### src/rtl/mc_pkg.sv
// mc_pkg: shared state, opcode, funct and ALU-control encodings for the multi-cycle MIPS controller.
package mc_pkg;
    localparam logic [5:0] OP_RTYPE = 6'b000000;
    localparam logic [5:0] OP_LW    = 6'b100011;
    localparam logic [5:0] OP_SW    = 6'b101011;
    localparam logic [5:0] OP_BEQ   = 6'b000100;
    localparam logic [5:0] OP_J     = 6'b000010;
    localparam logic [5:0] OP_ADDI  = 6'b001000;
    localparam logic [5:0] OP_ANDI  = 6'b001100;
    localparam logic [5:0] OP_ORI   = 6'b001101;

    localparam logic [5:0] FN_ADD = 6'b100000;
    localparam logic [5:0] FN_SUB = 6'b100010;
    localparam logic [5:0] FN_AND = 6'b100100;
    localparam logic [5:0] FN_OR  = 6'b100101;
    localparam logic [5:0] FN_SLT = 6'b101010;

    localparam logic [2:0] ALU_ADD = 3'b010;
    localparam logic [2:0] ALU_SUB = 3'b110;
    localparam logic [2:0] ALU_AND = 3'b000;
    localparam logic [2:0] ALU_OR  = 3'b001;
    localparam logic [2:0] ALU_SLT = 3'b111;

    typedef enum logic [3:0] {
        S_FETCH,
        S_DECODE,
        S_MEMADR,
        S_MEMRD,
        S_MEMWB,
        S_MEMWR,
        S_RTEX,
        S_RTWB,
        S_BEQ,
        S_JMP,
`ifdef MC_CTRL_IMM_EN
        S_IMMEX,
        S_IMMWB,
`endif
        S_TRAP
    } state_t;
endpackage

### src/rtl/mc_alu_decoder.sv
// mc_alu_decoder: maps an R-type funct field to an ALU operation and flags unsupported functs.
module mc_alu_decoder
    import mc_pkg::*;
(
    input  logic [5:0] funct,
    output logic [2:0] alu_op,
    output logic       illegal
);
    always_comb begin
        alu_op  = funct == FN_ADD ? ALU_ADD :
                  funct == FN_SUB ? ALU_SUB :
                  funct == FN_OR  ? ALU_OR  :
                  funct == FN_SLT ? ALU_SLT : ALU_AND;
        illegal = !(funct inside {FN_ADD, FN_SUB, FN_AND, FN_OR, FN_SLT});
    end
endmodule

### src/rtl/mc_controller.sv
// mc_controller: multi-cycle MIPS control FSM with a request/ready unified memory port.
// Define MC_CTRL_IMM_EN to add addi/andi/ori support via the IMMEX/IMMWB states.
module mc_controller
    import mc_pkg::*;
#(
    parameter int ALUCTRL_W = 3,
    parameter int STATE_W   = 4
) (
    input  logic                 clk,
    input  logic                 rst,
    input  logic [5:0]           opcode,
    input  logic [5:0]           funct,
    input  logic                 zero,
    input  logic                 mem_ready,
    output logic                 mem_req,
    output logic                 mem_write,
    output logic                 iord,
    output logic                 ir_write,
    output logic                 pc_en,
    output logic [1:0]           pc_src,
    output logic                 alu_src_a,
    output logic [1:0]           alu_src_b,
    output logic [ALUCTRL_W-1:0] alu_control,
    output logic                 reg_dst,
    output logic                 mem_to_reg,
    output logic                 reg_write,
    output logic                 illegal_op,
    output logic [STATE_W-1:0]   state_out
);
    state_t     state_q, state_d;
    logic       illegal_op_q, illegal_op_d;
    logic       pc_write, branch_state, fn_illegal;
    logic [2:0] alu_op, fn_op;

    mc_alu_decoder u_alu_dec (
        .funct   (funct),
        .alu_op  (fn_op),
        .illegal (fn_illegal)
    );

    always_comb begin
        state_d = state_q;
        case (state_q)
            S_FETCH:  state_d = mem_ready ? S_DECODE : S_FETCH;
            S_DECODE: case (opcode)
                OP_LW, OP_SW: state_d = S_MEMADR;
                OP_RTYPE:     state_d = S_RTEX;
                OP_BEQ:       state_d = S_BEQ;
                OP_J:         state_d = S_JMP;
`ifdef MC_CTRL_IMM_EN
                OP_ADDI, OP_ANDI, OP_ORI: state_d = S_IMMEX;
`endif
                default:      state_d = S_TRAP;
            endcase
            S_MEMADR: state_d = opcode == OP_SW ? S_MEMWR : S_MEMRD;
            S_MEMRD:  state_d = mem_ready ? S_MEMWB : S_MEMRD;
            S_MEMWR:  state_d = mem_ready ? S_FETCH : S_MEMWR;
            S_RTEX:   state_d = fn_illegal ? S_TRAP : S_RTWB;
`ifdef MC_CTRL_IMM_EN
            S_IMMEX:  state_d = S_IMMWB;
`endif
            S_TRAP:   state_d = S_TRAP;
            default:  state_d = S_FETCH;
        endcase
        illegal_op_d = illegal_op_q | (state_d == S_TRAP);
    end

    always_comb begin
        mem_req      = 1'b0;
        mem_write    = 1'b0;
        iord         = 1'b0;
        ir_write     = 1'b0;
        pc_write     = 1'b0;
        branch_state = 1'b0;
        pc_src       = 2'b00;
        alu_src_a    = 1'b0;
        alu_src_b    = 2'b00;
        alu_op       = ALU_AND;
        reg_dst      = 1'b0;
        mem_to_reg   = 1'b0;
        reg_write    = 1'b0;
        case (state_q)
            S_FETCH: begin
                mem_req   = 1'b1;
                alu_src_b = 2'b01;
                alu_op    = ALU_ADD;
                ir_write  = mem_ready;
                pc_write  = mem_ready;
            end
            S_DECODE: begin
                alu_src_b = 2'b11;
                alu_op    = ALU_ADD;
            end
            S_MEMADR: begin
                alu_src_a = 1'b1;
                alu_src_b = 2'b10;
                alu_op    = ALU_ADD;
            end
            S_MEMRD: begin
                mem_req = 1'b1;
                iord    = 1'b1;
            end
            S_MEMWB: begin
                reg_write  = 1'b1;
                mem_to_reg = 1'b1;
            end
            S_MEMWR: begin
                mem_req   = 1'b1;
                mem_write = 1'b1;
                iord      = 1'b1;
            end
            S_RTEX: begin
                alu_src_a = 1'b1;
                alu_op    = fn_op;
            end
            S_RTWB: begin
                reg_write = 1'b1;
                reg_dst   = 1'b1;
            end
            S_BEQ: begin
                alu_src_a    = 1'b1;
                alu_op       = ALU_SUB;
                pc_src       = 2'b01;
                branch_state = 1'b1;
            end
            S_JMP: begin
                pc_src   = 2'b10;
                pc_write = 1'b1;
            end
`ifdef MC_CTRL_IMM_EN
            S_IMMEX: begin
                alu_src_a = 1'b1;
                alu_src_b = 2'b10;
                alu_op    = opcode == OP_ANDI ? ALU_AND : opcode == OP_ORI ? ALU_OR : ALU_ADD;
            end
            S_IMMWB: reg_write = 1'b1;
`endif
            default: ;
        endcase
    end

    always_ff @(posedge clk) begin
        if (rst) begin
            state_q      <= S_FETCH;
            illegal_op_q <= 1'b0;
        end else begin
            state_q      <= state_d;
            illegal_op_q <= illegal_op_d;
        end
    end

    assign pc_en       = pc_write | (branch_state & zero);
    assign alu_control = ALUCTRL_W'(alu_op);
    assign illegal_op  = illegal_op_q;
    assign state_out   = STATE_W'(state_q);
endmodule
### config.mk
export PLATFORM = ihp-sg13g2
export DESIGN_NAME = mc_controller
export DESIGN_NICKNAME = d
export VERILOG_FILES = /design/src/rtl/mc_pkg.sv /design/src/rtl/mc_alu_decoder.sv /design/src/rtl/mc_controller.sv
export SDC_FILE = /design/constraint.sdc
export NUM_CORES = 1
export LEC_CHECK = 0
export BUFFER_PORTS_ARGS = -buffer_cell sg13g2_buf_2
export CAP_MARGIN = 30
export CORE_AREA = 20 20 83 86
export CTS_CLUSTER_DIAMETER = 40
export DETAILED_ROUTE_END_ITERATION = 7
export DIE_AREA = 0 0 103 106
export GPL_TIMING_DRIVEN = 1
export PLACE_DENSITY = 0.68
export SLEW_MARGIN = 10
export SYNTH_ARGS = -nofsm -noshare
export SYNTH_HDL_FRONTEND = slang
export SYNTH_HIERARCHICAL = 1
export SYNTH_SLANG_ARGS = --single-unit
### constraint.sdc
create_clock -name clk -period 2 [get_ports clk]
set_input_delay 0.6 -clock clk [delete_from_list [all_inputs] [get_ports clk]]
set_output_delay 0.6 -clock clk [all_outputs]
set_load 0.02 [all_outputs]
==> results of run 1 <==
worst max-delay path, delay by kind of cell:
| kind | cells | cell delay, ns |
|---|---|---|
| and+or+nand+nor | 3 | 0.35 |
| AOI/OAI and AO/OA | 1 | 0.10 |
| buffers and inverters | 2 | 0.18 |
Yosys cell counts (2+ instances only):
master    instances
nor2b_1           4
nand4_1           3
buf_1             2
and3_1            3
a21oi_1          10
nand2_1           5
nor4_1            3
nor2b_2           2
and2_1            4
dfrbpq_1          5
o21ai_1          11
nor2_1           13
inv_1             7
nand2b_1          9
nor3_1            4
nand3_1           8
power groups by stage:
| stage | combinational [W] | sequential (W) | clock (W) |
|---|---|---|---|
| after floorplan | 0.0000840 | 0.000155 | 0 |
| after global placement | 0.000135 | 0.000154 | 0 |
| after detailed placement | 0.000138 | 0.000155 | 0 |
| after CTS | 0.000138 | 0.000153 | 0.0000567 |
| after global routing | 0.000152 | 0.000154 | 0.0000644 |
| final | 0.000136 | 0.000153 | 0.0000549 |
cell type report:
cell class                 instances  area [um2]  share of cell area [%]
sequential                         5       244.9                   15.83
multi-input combinational         87       831.0                   53.69
clock buffer                       3       27.22                   1.759
inverter                           7       38.10                   2.462
clock inverter                     1       5.443                  0.3517
tie                                5       36.29                   2.345
timing repair buffer              41       364.7                   23.56
registers in the layout (all words and copies together), names as in the netlist:
name,flops
state_out,4
illegal_op,1
per-stage QoR:
stage	setup slack (ns)	utilization [%]
2_1_floorplan	0.3107	-
3_3_place_gp	0.2121	40.14
3_5_place_dp	0.1826	40.14
4_1_cts	0.1763	41.01
5_1_grt	0.09224	41.01
6_report	0.1726	41.01
kinds of logic after synthesis:
| kind of cell | after synthesis | synth area share [%] |
|---|---|---|
| other | 1 | 0.5952 |
| DFF | 5 | 20.09 |
| and+or+nand+nor | 63 | 48.66 |
| xor gates and xnor gates | 1 | 1.190 |
| AOI/OAI and AO/OA | 22 | 16.82 |
| muxes | 1 | 1.488 |
| buffers and inverters | 12 | 11.16 |
routing by layer:
metal | vias to the layer above | GRT usage [%]
Metal5 | - | 0
Metal4 | 0 | 0
Metal3 | 28 | 5.991
Metal2 | 364 | 12.18
Metal1 | 446 | -
worst min-delay path by stage:
stage                  to  depth (start not counted)  startpoint  slack, ns
6_report       illegal_op                          2  illegal_op       0.30
3_3_place_gp   illegal_op                          2  illegal_op       0.28
5_1_grt        illegal_op                          2  illegal_op       0.32
4_1_cts        illegal_op                          2  illegal_op       0.30
3_5_place_dp   illegal_op                          2  illegal_op       0.29
2_1_floorplan  illegal_op                          2  illegal_op       0.33
==> results.toml, run 1 <==
[status]
run_status = "completed"

[global_routing]
grt_overflow_total = 0
antenna_found_initial = 0
grt_pass1_vias = 853
grt_max_degree = 9
gr-usage-all-layers_pct = 4.306
grt_pass1_wl_mm = 5.292

[synthesis]
syn_avg_cell_area_um2 = 11.61
syn_inst = 105
synth_cell_types = 28
ys_top_cells_by_area = "dfrbpq_1 20%, o21ai_1 8.2%, nor2_1 7.7%"
ys_ff_latch = 5
synth_top_area_cell = "dfrbpq_1"
synth-main-ff-cell = "dfrbpq_1"
ys_seq_area_share_pct = 20.09
synth_top_area_share_pct = 20.09
netlist_area_um2 = 1219
ys_warn_count = 4

[route]
dr.first_iter.drc_count = 65
wl_metal2_mm = 1.832
drtPass1Iterations = 4
num_vias = 838
drc = 0
highest_layer = "Metal4"
dr_wl_metal3_mm = 1.301
metal4WireLength_um = 69
viasPerCell = 5.624
wl_per_cell_um = 21.50
ant_nets = 0
wirelength_mm = 3.204

[clock_network]
clockRootBuffer = "buf_2"
clkLatencyLatePin_ns = 0.14
cts_tree = "done"
ctsHoldBuffers = 0
clock_path_buffers = 2
htreeDepth = 1
cts.clk_slew.worst_paths_ns = 0.04
cts_buffers = 3
cts_setup_buffers = 0
cts_resized = 0
numClockSinks = 5

[placement]
postPlaceCellArea_um2 = 1515
gp_congestion = 0.5418
portBuffers = 36
dp.cells = 145
post-dp-hpwl_mm = 2.811

[worst_setup_path]
crit_required_ns = 1.40
start_kind = "primary input"
endpoint = "alu_control[2]"
crit_chain = "buf_2 -> nand2b_2 -> nor4_1 -> nand3_1 -> a21oi_1 -> buf_2"
critPathCaptureType = "primary output"
r2r_setup_slack_ns = 0.85
crit_arrival_ns = 1.23
cp_common_cell = "buf_2"
critical-path-max-stage-delay_ns = 0.13
cp-startpoint = "funct[4]"
crit_fanout = 3
critPathSlowestCell = "nor4_1"
r2r_cells = 6
r2r-end = "illegal_op"
r2r_start = "state_out[3]"
critical_path_class = "primary input to primary output"

[pwr]
p_int_w = 0.0002321
power.density_nw_per_um2 = 222.4
seq_power_share_pct = 44.5
p_leak_nw = 139.7
ir_drop_mv = 2.606
p_switching_w = 0.0001120
p_clk_share_pct = 15.9
power.total_w = 0.0003443
p_comb_share_pct = 39.5
p_sw_share_pct = 32.55

[timing]
rsz0062_at_grt = "no"
tightest_slew_ns = 0.2095
hold_viol_final = 0
drv_fanout = 0
period_needed_ns = 1.827
whs_ns = 0.2958
finalCritPeriodShare_pct = 91.37
slew_headroom_pct = 91.65
setup_viol = 0
fin_skew_ns = 0.001207
slew_violations = 0
fmax_mhz = 547.2
tns_ns = 0

[flow_run]
maxCapViolations = 0

[layout]
antenna_cells = 0
final_area_um2 = 1548
area_delta_synth_final_pct = 26.93
layout-drive-gt1-share_pct = 30.87
nNetsFinal = 166
final_common_cell = "buf_2"
stdcell_count = 149
mostFrequentLayoutCells = "40 x buf_2, 13 x nor2_1, 11 x o21ai_1"
fill_cells = 277

[die]
core_area_um2 = 3774
start_util_pct = 32.31
die_h_um = 106
rows = 16
io_pins = 37
die_area_um2 = 10920
die_w_um = 103
n_tap_cell = 0

[hold_path]
worstHoldPathType = "register to register"
Power figures use the tool's default switching activity.
==> run 2, diff against run 1 <==
--- a/config.mk
+++ b/config.mk
@@ -7,12 +7,14 @@
 export LEC_CHECK = 0
 export BUFFER_PORTS_ARGS = -buffer_cell sg13g2_buf_2
 export CAP_MARGIN = 30
+export CELL_PAD_IN_SITES_DETAIL_PLACEMENT = 1
+export CELL_PAD_IN_SITES_GLOBAL_PLACEMENT = 1
 export CORE_AREA = 20 20 83 86
 export CTS_CLUSTER_DIAMETER = 40
 export DETAILED_ROUTE_END_ITERATION = 7
 export DIE_AREA = 0 0 103 106
 export GPL_TIMING_DRIVEN = 1
-export PLACE_DENSITY = 0.68
+export PLACE_DENSITY = 0.87
 export SLEW_MARGIN = 10
 export SYNTH_ARGS = -nofsm -noshare
 export SYNTH_HDL_FRONTEND = slang
==> results.toml, run 2 (synthesis results as in run 1) <==
[worst_setup_path]
r2r_setup_slack_ns = 0.84
r2r_cells = 6
crit_arrival_ns = 1.21
critical_path_class = "primary input to primary output"
start_kind = "primary input"
critPathCaptureType = "primary output"
crit_required_ns = 1.40
r2r-end = "illegal_op"
r2r_start = "state_out[2]"
crit_fanout = 3

[hold_path]
hold_end = "illegal_op"
min-delay-start = "illegal_op"
worstHoldPathCells = 2
worstHoldPathType = "register to register"

[layout]
mostFrequentLayoutCells = "39 x buf_2, 13 x nor2_1, 11 x o21ai_1"
largest_register_ff_count = 4
area_delta_synth_final_pct = 27.38
antenna_cells = 0
final_common_cell = "buf_2"
stdcell_count = 150
nNetsFinal = 167
layout-drive-gt1-share_pct = 30.00

[die]
die_h_um = 106
die_w_um = 103
n_tap_cell = 0
io_pins = 37
die_area_um2 = 10920
rows = 16
start_util_pct = 32.31
core_area_um2 = 3774

[route]
wirelength_mm = 3.471
ant_nets = 0
drc = 0
viasPerCell = 5.587
num_vias = 838
wl_per_cell_um = 23.14
drtPass1Iterations = 4
dr.first_iter.drc_count = 33

[clock_network]
cts.clk_slew.worst_paths_ns = 0.04
cts_buffers = 3
cts_resized = 0
htreeDepth = 1
clkLatencyLatePin_ns = 0.14
cts_tree = "done"
cts_setup_buffers = 0
clock_path_buffers = 2
clockRootBuffer = "buf_2"
ctsHoldBuffers = 0
numClockSinks = 5

[placement]
post-dp-hpwl_mm = 3.060
gp_congestion = 0.5426
portBuffers = 36
dp_slack_ns = 0.1865
dp.cells = 146

[global_routing]
gr-usage-all-layers_pct = 4.537
grt_pass1_vias = 901
grt_overflow_total = 0
grt_max_degree = 9
grt_pass1_wl_mm = 5.659
antenna_found_initial = 0

[timing]
slew_violations = 0
finalCritPeriodShare_pct = 90.71
slew_headroom_pct = 91.31
fin_skew_ns = 0.001469
layout_setup_ws_ns = 0.1858
setup_viol = 0
drv_fanout = 0
hold_viol_final = 0
tns_ns = 0
fmax_mhz = 551.2
rsz0062_at_grt = "no"
tightest_slew_ns = 0.2180
period_needed_ns = 1.814

[pwr]
ir_drop_mv = 1.509
p_leak_nw = 125.9
power.density_nw_per_um2 = 224.1

[status]
run_status = "completed"

[flow_run]
maxCapViolations = 0
-- run 2: cell count changes in the layout (fill, tap and decap cells not counted) --
| cell | previous run | this run |
|---|---|---|
| buf_2 | 40 | 39 |
| buf_1 | 4 | 6 |
-- run 2: through the flow --
stage          utilization [%]  area, um2  power (W)  hold WS (ns)
4_1_cts                  41.15       1553  0.0003520        0.2990
5_1_grt                  41.15       1553  0.0003726        0.3169
2_1_floorplan                -       1248  0.0002394        0.3265
3_3_place_gp             40.29       1520  0.0002908        0.2814
3_5_place_dp             40.29       1520  0.0002958        0.2864
6_report                 41.15       1553  0.0003480        0.2933
-- run 2: worst max path at each step --
stage / to / slack [ns] / start / cells after the start
after floorplan: alu_control[2] / 0.31 / funct[4] / 4
final: alu_control[2] / 0.19 / funct[4] / 6
after global placement: alu_control[2] / 0.21 / funct[4] / 6
after detailed placement: alu_control[2] / 0.19 / funct[4] / 6
after CTS: alu_control[2] / 0.18 / funct[4] / 6
after global routing: alu_control[2] / 0.12 / funct[1] / 6
-- run 2: area by class of cell --
| cell class | count | area [um2] |
|---|---|---|
| clock buffers | 3 | 27.22 |
| clock inverters | 1 | 5.443 |
| fillers | 319 | 2221 |
| inverters | 7 | 38.10 |
| multi-input cells | 87 | 831.0 |
| flip-flops and latches | 5 | 244.9 |
| tie cells | 5 | 36.29 |
| repair buffers | 42 | 370.1 |
-- run 2: where the power goes --
| group | total, W | switching [W] | internal, W |
|---|---|---|---|
| clock network | 0.0000548 | 0.0000238 | 0.0000309 |
| registers | 0.000152 | 0.00000622 | 0.000146 |
| logic | 0.000141 | 0.0000853 | 0.0000562 |
-- run 2: critical path, cell delays in order --
cell      delay, ns
buf_2          0.06
nand2b_2       0.12
nor4_1         0.13
nand3_1        0.11
a21oi_1        0.09
buf_2          0.11
-- run 2: metal layers --
layer | vias to the layer above | wire [um] | GRT usage, %
Metal5 | - | 0 | 0
Metal4 | 0 | 12 | 0
Metal3 | 5 | 1409 | 6.550
Metal2 | 387 | 2049 | 12.51
Metal1 | 446 | - | -
==> run 3, diff against run 2 <==
--- a/config.mk
+++ b/config.mk
@@ -7,12 +7,13 @@
 export LEC_CHECK = 0
 export BUFFER_PORTS_ARGS = -buffer_cell sg13g2_buf_2
 export CAP_MARGIN = 30
-export CELL_PAD_IN_SITES_DETAIL_PLACEMENT = 1
+export CELL_PAD_IN_SITES_DETAIL_PLACEMENT = 0
 export CELL_PAD_IN_SITES_GLOBAL_PLACEMENT = 1
 export CORE_AREA = 20 20 83 86
 export CTS_CLUSTER_DIAMETER = 40
 export DETAILED_ROUTE_END_ITERATION = 7
 export DIE_AREA = 0 0 103 106
+export GPL_ROUTABILITY_DRIVEN = 0
 export GPL_TIMING_DRIVEN = 1
 export PLACE_DENSITY = 0.87
 export SLEW_MARGIN = 10
==> results.toml, run 3 (synthesis results as in run 1) <==
[status]
run_status = "completed"

[worst_setup_path]
crit_chain = "buf_2 -> inv_1 -> nor4_1 -> nand3_1 -> a21oi_1 -> buf_2"
path_buf_inv = 3
crit_arrival_ns = 1.21
crit_required_ns = 1.40
crit_fanout = 3
critical-path-max-stage-delay_ns = 0.17
critPathSlowestCell = "nor4_1"
critPathCaptureType = "primary output"
crit_family = "simple AND/OR/NAND/NOR gates"
cp_common_cell = "buf_2"
start_kind = "primary input"
critical_path_class = "primary input to primary output"

[global_routing]
grt_overflow_total = 0
grt_max_degree = 9
grt_pass1_wl_mm = 4.989
grt_pass1_vias = 822
gr-usage-all-layers_pct = 3.988
antenna_found_initial = 0

[die]
core_area_um2 = 3774
n_tap_cell = 0
die_h_um = 106
die_area_um2 = 10920
io_pins = 37
die_w_um = 103
rows = 16
start_util_pct = 32.31

[pwr]
ir_drop_mv = 0.9799
p_leak_nw = 141.3
power.total_w = 0.0003478
power.density_nw_per_um2 = 223.9

[clock_network]
clock_path_buffers = 2
clkLatencyLatePin_ns = 0.14
cts_setup_buffers = 0
htreeDepth = 1
ctsHoldBuffers = 0
cts_tree = "done"
numClockSinks = 5
clockRootBuffer = "buf_2"
cts_resized = 0
cts.clk_slew.worst_paths_ns = 0.04
cts_buffers = 3

[timing]
fmax_mhz = 553.4
tightest_slew_ns = 0.2094
drv_fanout = 0
whs_ns = 0.3010
period_needed_ns = 1.807
tns_ns = 0
setup_viol = 0
hold_viol_final = 0
slew_headroom_pct = 91.65
slew_violations = 0
fin_skew_ns = 0.001818
rsz0062_at_grt = "no"
finalCritPeriodShare_pct = 90.35

[hold_path]
worstHoldPathType = "register to register"

[layout]
fill_cells = 264
layout-drive-gt1-share_pct = 30.00
area_delta_synth_final_pct = 27.38
mostFrequentLayoutCells = "39 x buf_2, 13 x nor2_1, 11 x o21ai_1"
multi_input_area_um2 = 831.0
regArea_um2 = 244.9
final_common_cell = "buf_2"
largest_register_ff_count = 4
antenna_cells = 0
nNetsFinal = 167

[route]
drtPass1Iterations = 4
dr.first_iter.drc_count = 65
wirelength_mm = 3.200
viasPerCell = 5.500
wl_per_cell_um = 21.33
ant_nets = 0
drc = 0
num_vias = 825

[placement]
post-dp-hpwl_mm = 2.803
portBuffers = 36

[flow_run]
maxCapViolations = 0
-- run 3: worst paths after layout --
kind                            depth (start not counted)        endpoint  slack [ns]         start
worst max-delay path                                    6  alu_control[2]        0.19      funct[1]
worst min-delay path                                    2      illegal_op        0.30    illegal_op
worst max register to register                          6      illegal_op        0.85  state_out[2]
worst min register to register                          2      illegal_op        0.30    illegal_op
-- run 3: per-stage QoR --
step,util (%),std cells,cell area (um2),setup slack (ns)
after CTS,41.15,150,1553,0.1941
after global routing,41.15,150,1553,0.09224
after floorplan,-,109,1248,0.3107
after detailed placement,40.29,146,1520,0.1949
after global placement,40.29,146,1520,0.2105
final,41.15,150,1553,0.1930
-- run 3: routing by layer --
metal	GRT usage, %	vias to the layer above	wire length, um	share of wire [%]
Metal2	11.26	373	1847	58
Metal3	5.563	5	1331	42
Metal5	0	-	0	0
Metal4	0	0	21	0.66
Metal1	-	447	-	-
-- run 3: layout make-up --
class | instances | area share, %
clock buffers | 3 | 1.752
flip-flops and latches | 5 | 15.77
multi-input cells | 87 | 53.50
clock inverters | 1 | 0.3505
inverters | 7 | 2.453
repair buffers | 42 | 23.83
tie cells | 5 | 2.336
-- run 3: worst min-delay path: cells and delay by family (launching register included) --
kind             cells  cell delay (ns)
flip-flops           1             0.18
AO/OA/AOI/OAI        1             0.05
AND/OR/NAND/NOR      1             0.04
-- run 3: where the power goes --
group,internal [W],switching (W)
Clock,0.0000309,0.0000259
Combinational,0.0000562,0.0000829
Sequential,0.000145,0.00000630
